===== config.mk =====
export PLATFORM = asap7
export DESIGN_NAME = switch_alloc
export DESIGN_NICKNAME = d
export VERILOG_FILES = /design/src/rtl/noc_pkg.sv /design/src/rtl/rr_arb3.sv /design/src/rtl/switch_alloc.sv
export SDC_FILE = /design/constraint.sdc
export NUM_CORES = 1
export LEC_CHECK = 0
export BUFFER_PORTS_ARGS = -buffer_cell BUFx4_ASAP7_75t_R
export CORE_AREA = 0.8 0.8 4.9 5.1
export CORNER = BC
export CTS_BUF_LIST = BUFx16f_ASAP7_75t_R
export CTS_CLUSTER_SIZE = 8
export DETAILED_ROUTE_END_ITERATION = 6
export DIE_AREA = 0 0 5.7 5.9
export MAX_ROUTING_LAYER = M5
export PLACE_DENSITY = 0.85
export REMOVE_ABC_BUFFERS = 1
export SYNTH_ARGS = -nofsm -noshare
export SYNTH_HDL_FRONTEND = slang
export SYNTH_SLANG_ARGS = --single-unit

===== constraint.sdc =====
# times in ps, capacitances in fF
create_clock -name clk -period 430 [get_ports clk]
set_input_delay 86 -clock clk [delete_from_list [all_inputs] [get_ports clk]]
set_output_delay 86 -clock clk [all_outputs]
set_load 2 [all_outputs]

===== src/rtl/noc_pkg.sv =====
// Shared NoC router definitions: crossbar select codes, source indices and
// the round-robin successor helper.
package noc_pkg;

  localparam int unsigned SEL_W = 3;
  localparam int unsigned SRC_W = 2;

  typedef struct packed {
    logic ni_out;
    logic vc;
    logic up;
  } sel_t;

  localparam logic [SEL_W-1:0] SEL_IDLE     = 3'b000;
  localparam logic [SEL_W-1:0] SEL_NI_DOWN  = 3'b010;
  localparam logic [SEL_W-1:0] SEL_VC1_DOWN = 3'b011;
  localparam logic [SEL_W-1:0] SEL_VC0_NI   = 3'b100;

  localparam logic [SRC_W-1:0] SRC_NI  = 2'd0;
  localparam logic [SRC_W-1:0] SRC_VC1 = 2'd1;
  localparam logic [SRC_W-1:0] SRC_VC0 = 2'd2;

  // Next source in the 0 -> 1 -> 2 -> 0 scan order; the unused code 3 maps to 0.
  function automatic logic [SRC_W-1:0] next_src(input logic [SRC_W-1:0] s);
    logic [SRC_W-1:0] n;
    case (s)
      SRC_NI:  n = SRC_VC1;
      SRC_VC1: n = SRC_VC0;
      default: n = SRC_NI;
    endcase
    return n;
  endfunction

endpackage


===== src/rtl/rr_arb3.sv =====
// Three-way round-robin pick: scans from ptr_i and returns a one-hot
// winner among the eligible sources.
module rr_arb3
  import noc_pkg::*;
(
  input  logic [2:0]       elig_i,
  input  logic [SRC_W-1:0] ptr_i,
  output logic [2:0]       gnt_o
);

  logic [SRC_W-1:0] idx;

  always_comb begin
    gnt_o = '0;
    idx   = (ptr_i == 2'd3) ? SRC_NI : ptr_i;
    for (int k = 0; k < 3; k++) begin
      if (gnt_o == 3'b000 && elig_i[idx]) begin
        gnt_o[idx] = 1'b1;
      end
      idx = next_src(idx);
    end
  end

endmodule


===== src/rtl/switch_alloc.sv =====
// Per-port switch allocator: round-robin choice among NI injection, VC1
// forwarding and VC0 ejection with wormhole locking and down-link credits.
module switch_alloc
  import noc_pkg::*;
#(
  parameter int unsigned CREDITS = 4
) (
  input  logic clk,
  input  logic rst,
  input  logic ni_req,
  input  logic ni_tail,
  input  logic vc1_req,
  input  logic vc1_tail,
  input  logic vc0_req,
  input  logic ni_ready,
  input  logic credit_in,
  output logic sel_NI_out,
  output logic sel_vc,
  output logic sel_up,
  output logic gnt_ni,
  output logic gnt_vc1,
  output logic gnt_vc0,
  output logic credit_ovf
);

  localparam int unsigned CW = $clog2(CREDITS + 1);

  logic [SRC_W-1:0] rr_ptr_q, rr_ptr_d;
  logic             lock_v_q, lock_v_d;
  logic             lock_own_q, lock_own_d;
  logic [CW-1:0]    cred_q, cred_d;
  logic             ovf_q, ovf_d;

  logic [2:0]       elig;
  logic [2:0]       win;
  logic [SRC_W-1:0] win_idx;
  logic             cred_ok;
  logic             cred_full;
  logic             down_gnt;
  logic             down_tail;
  sel_t             sel;

  assign cred_ok   = (cred_q != '0);
  assign cred_full = (cred_q == CW'(CREDITS));

  // A locked down link admits only its owner; ejection ignores the lock.
  assign elig[SRC_NI]  = ni_req  & cred_ok & (~lock_v_q | ~lock_own_q);
  assign elig[SRC_VC1] = vc1_req & cred_ok & (~lock_v_q |  lock_own_q);
  assign elig[SRC_VC0] = vc0_req & ni_ready;

  rr_arb3 u_arb (
    .elig_i (elig),
    .ptr_i  (rr_ptr_q),
    .gnt_o  (win)
  );

  assign down_gnt  = win[SRC_NI] | win[SRC_VC1];
  assign down_tail = win[SRC_NI] ? ni_tail : vc1_tail;
  assign win_idx   = win[SRC_VC1] ? SRC_VC1 : (win[SRC_VC0] ? SRC_VC0 : SRC_NI);

  always_ff @(posedge clk or posedge rst) begin
    if (rst) begin
      rr_ptr_q   <= SRC_NI;
      lock_v_q   <= 1'b0;
      lock_own_q <= 1'b0;
      cred_q     <= CW'(CREDITS);
      ovf_q      <= 1'b0;
    end else begin
      rr_ptr_q   <= rr_ptr_d;
      lock_v_q   <= lock_v_d;
      lock_own_q <= lock_own_d;
      cred_q     <= cred_d;
      ovf_q      <= ovf_d;
    end
  end

  always_comb begin
    rr_ptr_d   = rr_ptr_q;
    lock_v_d   = lock_v_q;
    lock_own_d = lock_own_q;
    cred_d     = cred_q;
    ovf_d      = ovf_q;

    if (win != 3'b000) begin
      rr_ptr_d = next_src(win_idx);
    end

    if (down_gnt) begin
      if (down_tail) begin
        lock_v_d = 1'b0;
      end else begin
        lock_v_d   = 1'b1;
        lock_own_d = win[SRC_VC1];
      end
    end

    // A grant and a returned credit in the same cycle cancel out.
    case ({down_gnt, credit_in})
      2'b10: cred_d = cred_q - CW'(1);
      2'b01: begin
        if (cred_full) begin
          ovf_d = 1'b1;
        end else begin
          cred_d = cred_q + CW'(1);
        end
      end
      default: cred_d = cred_q;
    endcase
  end

  always_comb begin
    sel     = sel_t'(SEL_IDLE);
    gnt_ni  = 1'b0;
    gnt_vc1 = 1'b0;
    gnt_vc0 = 1'b0;
    if (!rst) begin
      gnt_ni  = win[SRC_NI];
      gnt_vc1 = win[SRC_VC1];
      gnt_vc0 = win[SRC_VC0];
      if (win[SRC_NI]) begin
        sel = sel_t'(SEL_NI_DOWN);
      end else if (win[SRC_VC1]) begin
        sel = sel_t'(SEL_VC1_DOWN);
      end else if (win[SRC_VC0]) begin
        sel = sel_t'(SEL_VC0_NI);
      end
    end
  end

  assign sel_NI_out = sel.ni_out;
  assign sel_vc     = sel.vc;
  assign sel_up     = sel.up;
  assign credit_ovf = ovf_q;

endmodule


==> results of run 1 <==
final cells by class:
type / count / share of cell area
Clock buffer: 3 / 0.08219
Tap cell: 30 / 0.07472
Multi-Input combinational cell: 41 / 0.3748
Inverter: 13 / 0.04857
Timing Repair Buffer: 15 / 0.1308
Sequential cell: 8 / 0.2590
Tie cell: 8 / 0.02989
report_power, final:
group,switching [uW],internal (uW)
Sequential,17.2,50.8
Clock,15.7,63.3
Combinational,53.2,59.6
layer usage:
layer / GRT usage / vias up / part of all wire
M2: 0.1381 / 318 / 0.39
M4: 0.02463 / 13 / 0.068
M3: 0.1154 / 33 / 0.47
M1: - / 250 / -
M6: - / 0 / 0
M5: 0.04336 / 0 / 0.061
M7: - / - / 0
flip-flops by register name, indices dropped and copies added, names as in the netlist:
| register | count |
|---|---|
| rr_ptr_q | 2 |
| cred_q | 3 |
| lock_v_q | 1 |
| lock_own_q | 1 |
| credit_ovf | 1 |
per-stage QoR:
stage	total power (uW)	hold WS, ps	worst slack, ps
floorplan	158.6	41.88	164.7
global placement	179.0	43.94	133.9
detailed placement	179.9	43.73	133.0
CTS	260.4	43.98	132.2
global route	269.2	46.24	127.4
finish	259.8	44.27	132.0
kinds of logic after synthesis:
kind of cell    Yosys count  synth area share
fa+ha+maj                 1           0.01604
other cells               1          0.005348
flops                     8            0.3708
compound gates           19            0.2531
buf+inv                  15           0.08734
simple gates             18            0.2032
xor+xnor                  3           0.06417
critical path: stages:
cell and delay (ps):
BUFx4 15, OA211x2 32, AO21x1 19, OA21x2 12, OR3x1 20, INVx1 8
BUFx4 19
worst max-delay path by stage:
stage	from	end	slack, ps
6_report	ni_req	gnt_vc0	132
5_1_grt	cred_q[0]	gnt_vc0	127
4_1_cts	ni_req	gnt_vc0	132
3_5_place_dp	ni_req	gnt_vc0	133
3_3_place_gp	ni_req	gnt_vc0	134
2_1_floorplan	ni_req	gnt_vc0	165
cells in the mapped netlist, drive strengths merged (2+ instances only):
library cell,number
BUF,2
AND3,4
AND2,3
INV,13
AO32,2
OA211,3
NOR2,3
DFFASRHQN,8
OR3,2
OA21,2
XNOR2,3
NAND2,5
AO21,7
==> summary.md, run 1 <==
| Metric | Value |
|---|---|
| Maximum VDD drop | `5356 uV` |
| Row count | `15` |
| Multi-input logic area | `4.389 sq um` |
| Hold Buf Count CTS | `0` |
| Vias/cell | `5.203` |
| Crit-path max FO | `5` |
| Die area | `approximately 34 sq um` |
| Final wirelength | `147 um` |
| Worst-Margin Slew | `59.80 ps` |
| Required time worst endpoint | `approximately 340 ps` |
| Final HPWL DP | `107.9 um` |
| Setup slack, reg-to-reg | `229 ps` |
| Share of cells above drive strength 1 | `0.3295` |
| Reg-to-Reg Start | `cred_q[1]` |
| CTS Buf Count | `3` |
| Register bit count reported by yosys | `8` |
| Non-Filler Instances | `118` |
| Final Critical Period | `298.0 ps` |
| Worst Hold End | `rr_ptr_q[0]` |
| Leak | `approximately 0.0063 uW` |
| Fin Setup TNS | `0 ps` |
| Core area | `16.40 sq um` |
| DP Area | `between 10 and 15 sq um` |
| Final Hold Viols | `0` |
| Io pins | `16` |
| R2R Path End | `cred_q[2]` |
| Area grow syn2layout | `43.14%` |
| Ys flop type | `DFFASRHQNx1` |
| TritonCTS clock tree | `done` |
| Max-slew violations | `0` |
| WS Path Type | `input pin to output pin` |
| Hold wc startpoint | `rr_ptr_q[0]` |
| Number of endpoints failing setup at the final stage | `0` |
| Nets | `99` |
| Vias in the first global route | `651` |
| Fin Clk Skew | `slightly below 1 ps` |
| DR WL M3 | `69 um` |
| Filler cells | `75` |
| Share of the synthesized area in the top cell type | `0.3708` |
| Port Buffers | `15` |
| Routed Antenna Nets | `0` |
| Initial DRC count | `7` |
| Die Span X | `between 5 and 6 um` |
| Asr flop ratio synth | `1.000` |
| Cts repair resizes | `0` |
| Seq/Total Area, Yosys | `0.3708` |
| Grt total ovfl | `0` |
| CP endpoint kind | `output pin` |
| RSZ-0062 raised after global routing | `false` |
| R2R cell count | `6` |
| Avg Inst Size Synth | `0.1258 sq um` |
| Synth top area cells | `DFFASRHQNx1, INVx1, AO21x1, XNOR2x1, NAND2x1` |
| Clock Sinks | `8` |
| Fin util | `0.7138` |
| Arrival time of the worst setup path | `212 ps` |
| H-tree Lvls | `1` |
| Vias | `slightly above 600` |
| Register area | `3.033 sq um` |
| RD Place Congestion | `0.5048` |
| Worst hold stages | `1` |
| Starting Density | `0.4987` |
| Commonest non-fill, non-tap cell in the layout | `BUFx4` |
| Biggest area consumer among synthesized cells | `DFFASRHQNx1` |
| Pwr/cell area | `22190 nW/um^2` |
| Largest net degree at the start of global routing | `11` |
| Status | `finished, final reports clean` |
| DRC viols | `0` |
| Ys Warns | `1` |
| Worst min-delay path category | `register to register` |
| Syn Inst Count | `65` |
| Placed Instances | `about 120` |
| Max_cap viols | `0` |
| Cell variety after synth | `23` |
| Worst-path clk slew | `between 5 and 6 ps` |
| FMAX | `3355 MHz` |
| Synth Cell Area | `8.179 sq um` |
| Wire length on M2 | `57 um` |
| Antenna fix cells | `0` |
| Clk Tree Root Cell | `BUFx16f` |
| Most frequent cells in the layout | `BUFx4, INVx1, DFFASRHQNx1, TIEHIx1, AO21x1` |
| First-pass GRT wire length | `267 um` |
| CP Launch Type | `input pin` |
| Slew margin rel. | `0.8131` |
| Later-pin clock latency in the skew report | `roughly 27 ps` |
| GRT Resource Usage Total | `0.08448` |
| Pre-antenna DRT Iters | `3` |
| DR WL M4 | `10 um` |
| Postcts setup bufs | `0` |
| Die height | `5.900 um` |
| Post-DR wirelength/cell | `1.246 um` |
| Final design area excluding fillers | `11.71 sq um` |
| Final period utilization | `0.6931` |
| CTS Buffer Depth | `2` |
Note: power is estimated with default switching activity, not from simulation.
==> run 2, diff against run 1 <==
Settings changed: CORE_AREA 0.8 0.8 4.9 5.1 to not set, CORE_MARGIN set to 0.75, CORE_UTILIZATION set to 51, DIE_AREA 0 0 5.7 5.9 to not set, PLACE_DENSITY 0.85 to 0.87.
Clock period 430 ps to 285 ps, I/O delays scaled along.
==> run 2 against run 1 <==
Cell count shrank 1.7%; wire length increased by 6.1%; non-clock buffer count is the same; combinational power increased by 51%; worst hold slack improved by 0.30 ps; sequential power increased by 51%; critical endpoint is now sel_NI_out; largest cell class unchanged.
==> summary.md, run 2 (synthesized netlist as in run 1, its figures left out) <==
| Metric | Value |
|---|---|
| Placed Instances | `113 (-1.7%)` |
| Hold Buf Count CTS | `0 (unchanged)` |
| Pre-antenna DRT Iters | `3 (unchanged)` |
| Final HPWL DP | `110.6 um (+2.5%)` |
| CTS Buf Count | `3 (unchanged)` |
| Fin Clk Skew | `0.5467 ps (-0.4379 ps)` |
| Worst-path clk slew | `6 ps (about the same)` |
| Arrival time of the worst setup path | `210 ps (-2 ps)` |
| Grt M4 use | `0.02526 (+0.0006295)` |
| Max FFs per register | `3 (unchanged)` |
| Final period utilization | `0.9370` |
| Reg with most FFs | `cred_q` |
| Final wirelength | `156 um (+6.1%)` |
| Max_cap viols | `0 (unchanged)` |
| Grt M3 use | `0.1391 (+0.02370)` |
| Grt total ovfl | `0 (unchanged)` |
| TritonCTS clock tree | `done` |
| Cts repair resizes | `0 (unchanged)` |
| Filler cells | `77 (+2.7%)` |
| Slew margin rel. | `0.8073 (-0.005808)` |
| CP Launch Type | `register` |
| Die height | `5.504 um (-6.7%)` |
| Postcts setup bufs | `0 (unchanged)` |
| GR peak layer | `M2` |
| GRT Resource Usage Total | `0.09760 (+0.01312)` |
| Die Span X | `5.504 um (-3.4%)` |
| Routed Antenna Nets | `0 (unchanged)` |
| RSZ-0062 raised after global routing | `false` |
| Most frequent cells in the layout | `BUFx4, INVx1, DFFASRHQNx1, TIEHIx1, AO21x1` |
| Power Total | `393.0 uW (+51%)` |
| Status | `finished, final reports clean` |
| Number of endpoints failing setup at the final stage | `0 (unchanged)` |
| Pwr/cell area | `33740 nW/um^2 (+52%)` |
| DP Area | `10.69 sq um (-0.54%)` |
| Worst min-delay path category | `register to register` |
| Vias | `660 (+7.5%)` |
| RD Place Congestion | `0.4947 (-2.0%)` |
| Nets | `99 (unchanged)` |
| R2R cell count | `6 (unchanged)` |
| Post-DR wirelength/cell | `1.345 um (+8.0%)` |
| Initial DRC count | `9 (+2)` |
| Antenna fix cells | `0 (unchanged)` |
| Required time worst endpoint | `228 ps (-116 ps)` |
| Io pins | `16 (unchanged)` |
| First-pass GRT wire length | `257 um (-3.7%)` |
| Worst hold stages | `1 (unchanged)` |
| Clk Tree Root Cell | `BUFx16f` |
| Max-slew violations | `0 (unchanged)` |
| Die area | `30.29 sq um (-9.9%)` |
| Final design area excluding fillers | `11.65 sq um (-0.50%)` |
| CTS Buffer Depth | `2 (unchanged)` |
| Starting Density | `0.5415 (+0.04282)` |
| Area grow syn2layout | `42.43%` |
| Maximum VDD drop | `9110 uV (+70%)` |
| DRC viols | `0 (unchanged)` |
| Crit-path max FO | `5 (unchanged)` |
| WS Path Type | `register to output pin` |
| Vias in the first global route | `635 (-2.5%)` |
| Non-Filler Instances | `116 (-1.7%)` |
| Setup slack, reg-to-reg | `83 ps (-146 ps)` |
| Multi-input logic area | `4.389 sq um (unchanged)` |
| Share of cells above drive strength 1 | `0.3295 (unchanged)` |
| Register area | `3.033 sq um (unchanged)` |
| H-tree Lvls | `1 (unchanged)` |
| Commonest non-fill, non-tap cell in the layout | `BUFx4` |
| CP endpoint kind | `output pin` |
| Vias/cell | `5.690 (+9.3%)` |
| Row count | `14 (-1)` |
| Final Critical Period | `approximately 270 ps` |
| Port Buffers | `15 (unchanged)` |
| Later-pin clock latency in the skew report | `27 ps (about the same)` |
| Fin Setup TNS | `0 ps (unchanged)` |
| Core area | `15.10 sq um (-7.9%)` |
| Top flop regs | `cred_q x3, rr_ptr_q x2` |
| Leak | `0.006313 uW (unchanged)` |
| FMAX | `around 3700 MHz` |
| Final Hold Viols | `0 (unchanged)` |
| Largest net degree at the start of global routing | `11 (unchanged)` |
| Clock Sinks | `8 (unchanged)` |
| M2 GRT Util | `0.1491 (+0.01099)` |
| Worst-Margin Slew | `61.66 ps (+1.858 ps)` |
-- run 2: cell counts in the layout (fill, tap and decap cells not counted) --
No cell type changed its count.
-- run 2: layout make-up --
type | count | share of cell area
sequential | 8 | 0.2603
inverter | 13 | 0.04881
clock buffer | 3 | 0.08260
timing repair buffer | 15 | 0.1314
tap | 28 | 0.07009
tie | 8 | 0.03004
multi-input combinational | 41 | 0.3767
-- run 2: per-layer routing --
metal  wire length (um)  vias up  share of wire
M7                    0        -              0
M6                    0        0              0
M5                   10        0          0.064
M4                   13       14          0.083
M3                   74       38           0.47
M2                   58      357           0.37
M1                    -      251              -
-- run 2: critical path, stage by stage, from the launching register on --
cell         delay, ps
DFFASRHQNx1         54
NAND3x1             11
OA211x2             36
AO21x1              19
OA21x2              12
OR3x1               21
INVx1                9
BUFx4               19
-- run 2: where the power goes --
part / leakage [uW] / switching [uW] / internal, uW
logic: 0.00439 / 81.4 / 89.9
registers: 0.000943 / 26.0 / 76.6
clock network: 0.000978 / 23.6 / 95.5
total: 0.00631 / 131 / 262
-- run 2: worst paths after layout --
path,to,startpoint
max,sel_NI_out,cred_q[0]
min,rr_ptr_q[0],rr_ptr_q[0]
max reg2reg,cred_q[2],cred_q[1]
min reg2reg,rr_ptr_q[0],rr_ptr_q[0]
max in group asynchronous,cred_q[2],rst
min in group asynchronous,lock_own_q,rst
-- run 2: stage by stage --
step / setup WS [ps] / util / hold slack (ps)
floorplan: 67.46 / - / 41.88
CTS: 18.31 / 0.7712 / 44.27
detailed placement: 45.36 / 0.7075 / 43.70
global route: 11.76 / 0.7712 / 45.26
finish: 17.96 / 0.7712 / 44.57
global placement: 46.98 / 0.7075 / 43.96
==> run 3, diff against run 2 <==
Settings changed: CTS_BUF_LIST BUFx16f_ASAP7_75t_R to not set.
==> run 3 against run 2 <==
Global-route usage fell by 1.2 points; sequential power barely moved; total power fell by 24%; critical path depth did not move; critical endpoint unchanged; highest routed layer unchanged.
==> summary.md, run 3 (synthesized netlist as in run 1, its figures left out) <==
| Metric | Value |
|---|---|
| Required time worst endpoint | `228 ps (about the same)` |
| Largest net degree at the start of global routing | `11 (unchanged)` |
| Share of cells above drive strength 1 | `0.3295 (unchanged)` |
| Buf/Inv on CP | `2 (unchanged)` |
| Routed Antenna Nets | `0 (unchanged)` |
| CTS Buf Count | `3 (unchanged)` |
| Filler cells | `89 (+16%)` |
| Clock Sinks | `8 (unchanged)` |
| Clk Tree Root Cell | `BUFx2` |
| Fin Setup TNS | `0 ps (unchanged)` |
| Commonest non-fill, non-tap cell in the layout | `BUFx4` |
| Slowest cell on the critical path | `DFFASRHQNx1` |
| First-pass GRT wire length | `233 um (-9.3%)` |
| Max incr delay on CP | `55 ps (about the same)` |
| Antenna fix cells | `0 (unchanged)` |
| Die height | `5.504 um (unchanged)` |
| Final wirelength | `139 um (-11%)` |
| Grt total ovfl | `0 (unchanged)` |
| Hold Buf Count CTS | `0 (unchanged)` |
| Sw Share | `0.4002 (+0.06696)` |
| Arrival time of the worst setup path | `210 ps (about the same)` |
| Power Total | `300.2 uW (-24%)` |
| DRC viols | `0 (unchanged)` |
| WS Path Type | `register to output pin` |
| Max-slew violations | `0 (unchanged)` |
| Crit-path cells | `NAND3x1 -> OA211x2 -> AO21x1 -> OA21x2 -> OR3x1 -> INVx1 -> BUFx4` |
| Row count | `14 (unchanged)` |
| Internal power | `180.1 uW (-31%)` |
| Starting Density | `0.5415 (unchanged)` |
| Top flop regs | `cred_q x3, rr_ptr_q x2` |
| H-tree Lvls | `1 (unchanged)` |
| Fin Clk Skew | `1.503 ps (+0.9568 ps)` |
| Cts repair resizes | `0 (unchanged)` |
| Crit path max-delay family | `compound AO/OA/AOI/OAI gates` |
| RD Place Congestion | `0.4947 (unchanged)` |
| Worst-path clk slew | `12 ps (+6 ps)` |
| Crit-path max FO | `5 (unchanged)` |
| Reg with most FFs | `cred_q` |
| Vias in the first global route | `612 (-3.6%)` |
| Pwr/cell area | `27530 nW/um^2 (-18%)` |
| Port Buffers | `15 (unchanged)` |
| Pre-antenna DRT Iters | `2 (-1)` |
| Worst-Margin Slew | `61.29 ps (-0.3645 ps)` |
| Worst min-delay path category | `register to register` |
| Core area | `15.10 sq um (unchanged)` |
| Clock power share | `0.095 (-0.208)` |
| Die Span X | `5.504 um (unchanged)` |
| Status | `finished, final reports clean` |
| Later-pin clock latency in the skew report | `28 ps (about the same)` |
| Final HPWL DP | `110.6 um (unchanged)` |
| Logic pwr share | `0.566 (+0.130)` |
| Io pins | `16 (unchanged)` |
| Setup slack, reg-to-reg | `83 ps (about the same)` |
| Final Critical Period | `267.0 ps (-0.008200 ps)` |
| Final period utilization | `0.9369 (about the same)` |
| Vias/cell | `5.612 (-1.4%)` |
| Vias | `651 (-1.4%)` |
| Switching pwr | `120.2 uW (-8.3%)` |
| CP Launch Type | `register` |
| Max FFs per register | `3 (unchanged)` |
| Max_cap viols | `0 (unchanged)` |
| TritonCTS clock tree | `done` |
| FMAX | `3745 MHz (about the same)` |
| Final Hold Viols | `0 (unchanged)` |
| Sequential share of power | `0.339 (+0.078)` |
| Maximum VDD drop | `6344 uV (-30%)` |
| Multi-input logic area | `4.389 sq um (unchanged)` |
| CP endpoint kind | `output pin` |
| Most frequent cells in the layout | `BUFx4, INVx1, DFFASRHQNx1, TIEHIx1, AO21x1` |
| CTS Buffer Depth | `2 (unchanged)` |
| Leak | `0.005465 uW (-13%)` |
| Post-DR wirelength/cell | `1.198 um (-11%)` |
| Area grow syn2layout | `33.34%` |
| Number of endpoints failing setup at the final stage | `0 (unchanged)` |
| Register area | `3.033 sq um (unchanged)` |
| Nets | `99 (unchanged)` |
| Slew margin rel. | `0.8085 (+0.001139)` |
| Postcts setup bufs | `0 (unchanged)` |
| RSZ-0062 raised after global routing | `false` |
| Die area | `30.29 sq um (unchanged)` |
| Initial DRC count | `17 (+8)` |
| GRT Resource Usage Total | `0.08596 (-0.01164)` |
==> run 3: cell types whose count changed in the layout (fill, tap and decap cells not counted) <==
cell,change
BUFx2,+3
BUFx16f,-3
==> run 3: per-layer routing <==
metal / share of wire / vias to the layer above / wire length [um] / GRT usage
M7: 0 / - / 0 / -
M6: 0 / 0 / 0 / -
M5: 0.065 / 0 / 9 / 0.05108
M4: 0.11 / 13 / 15 / 0.02229
M3: 0.45 / 47 / 62 / 0.1172
M2: 0.38 / 340 / 53 / 0.1382
M1: - / 251 / - / -
==> run 3: power by group through the flow <==
stage	clock network (uW)	logic, uW	registers (uW)
floorplan	0	139	100
global placement	0	167	103
detailed placement	0	169	103
CTS	29.4	170	102
global route	30.8	177	104
finish	28.6	170	102
==> run 3: metrics by stage <==
stage	cell area [sq um]	utilization	cells	hold WS, ps	worst slack (ps)
CTS	10.91	0.7220	116	44.28	17.30
global placement	10.69	0.7075	113	43.96	46.98
finish	10.91	0.7220	116	44.24	17.97
floorplan	8.340	-	70	41.88	67.46
global route	10.91	0.7220	116	45.15	10.69
detailed placement	10.69	0.7075	113	43.70	45.36
==> run 3: path summary, 6_finish.rpt <==
path | to | startpoint | depth (start not counted)
setup / recovery | sel_NI_out | cred_q[1] | 7
hold / removal | rr_ptr_q[0] | rr_ptr_q[0] | 1
setup reg to reg | cred_q[2] | cred_q[1] | 6
hold reg to reg | rr_ptr_q[0] | rr_ptr_q[0] | 1
max in group asynchronous | cred_q[2] | rst | 2
min in group asynchronous | rr_ptr_q[1] | rst | 2
==> run 3: final cells by class <==
| type | instances | area share |
|---|---|---|
| multi-input combinational | 41 | 0.4024 |
| sequential | 8 | 0.2781 |
| timing repair buffer | 15 | 0.1404 |
| tap | 28 | 0.07487 |
| inverter | 13 | 0.05214 |
| tie | 8 | 0.03209 |
| clock buffer | 3 | 0.02005 |
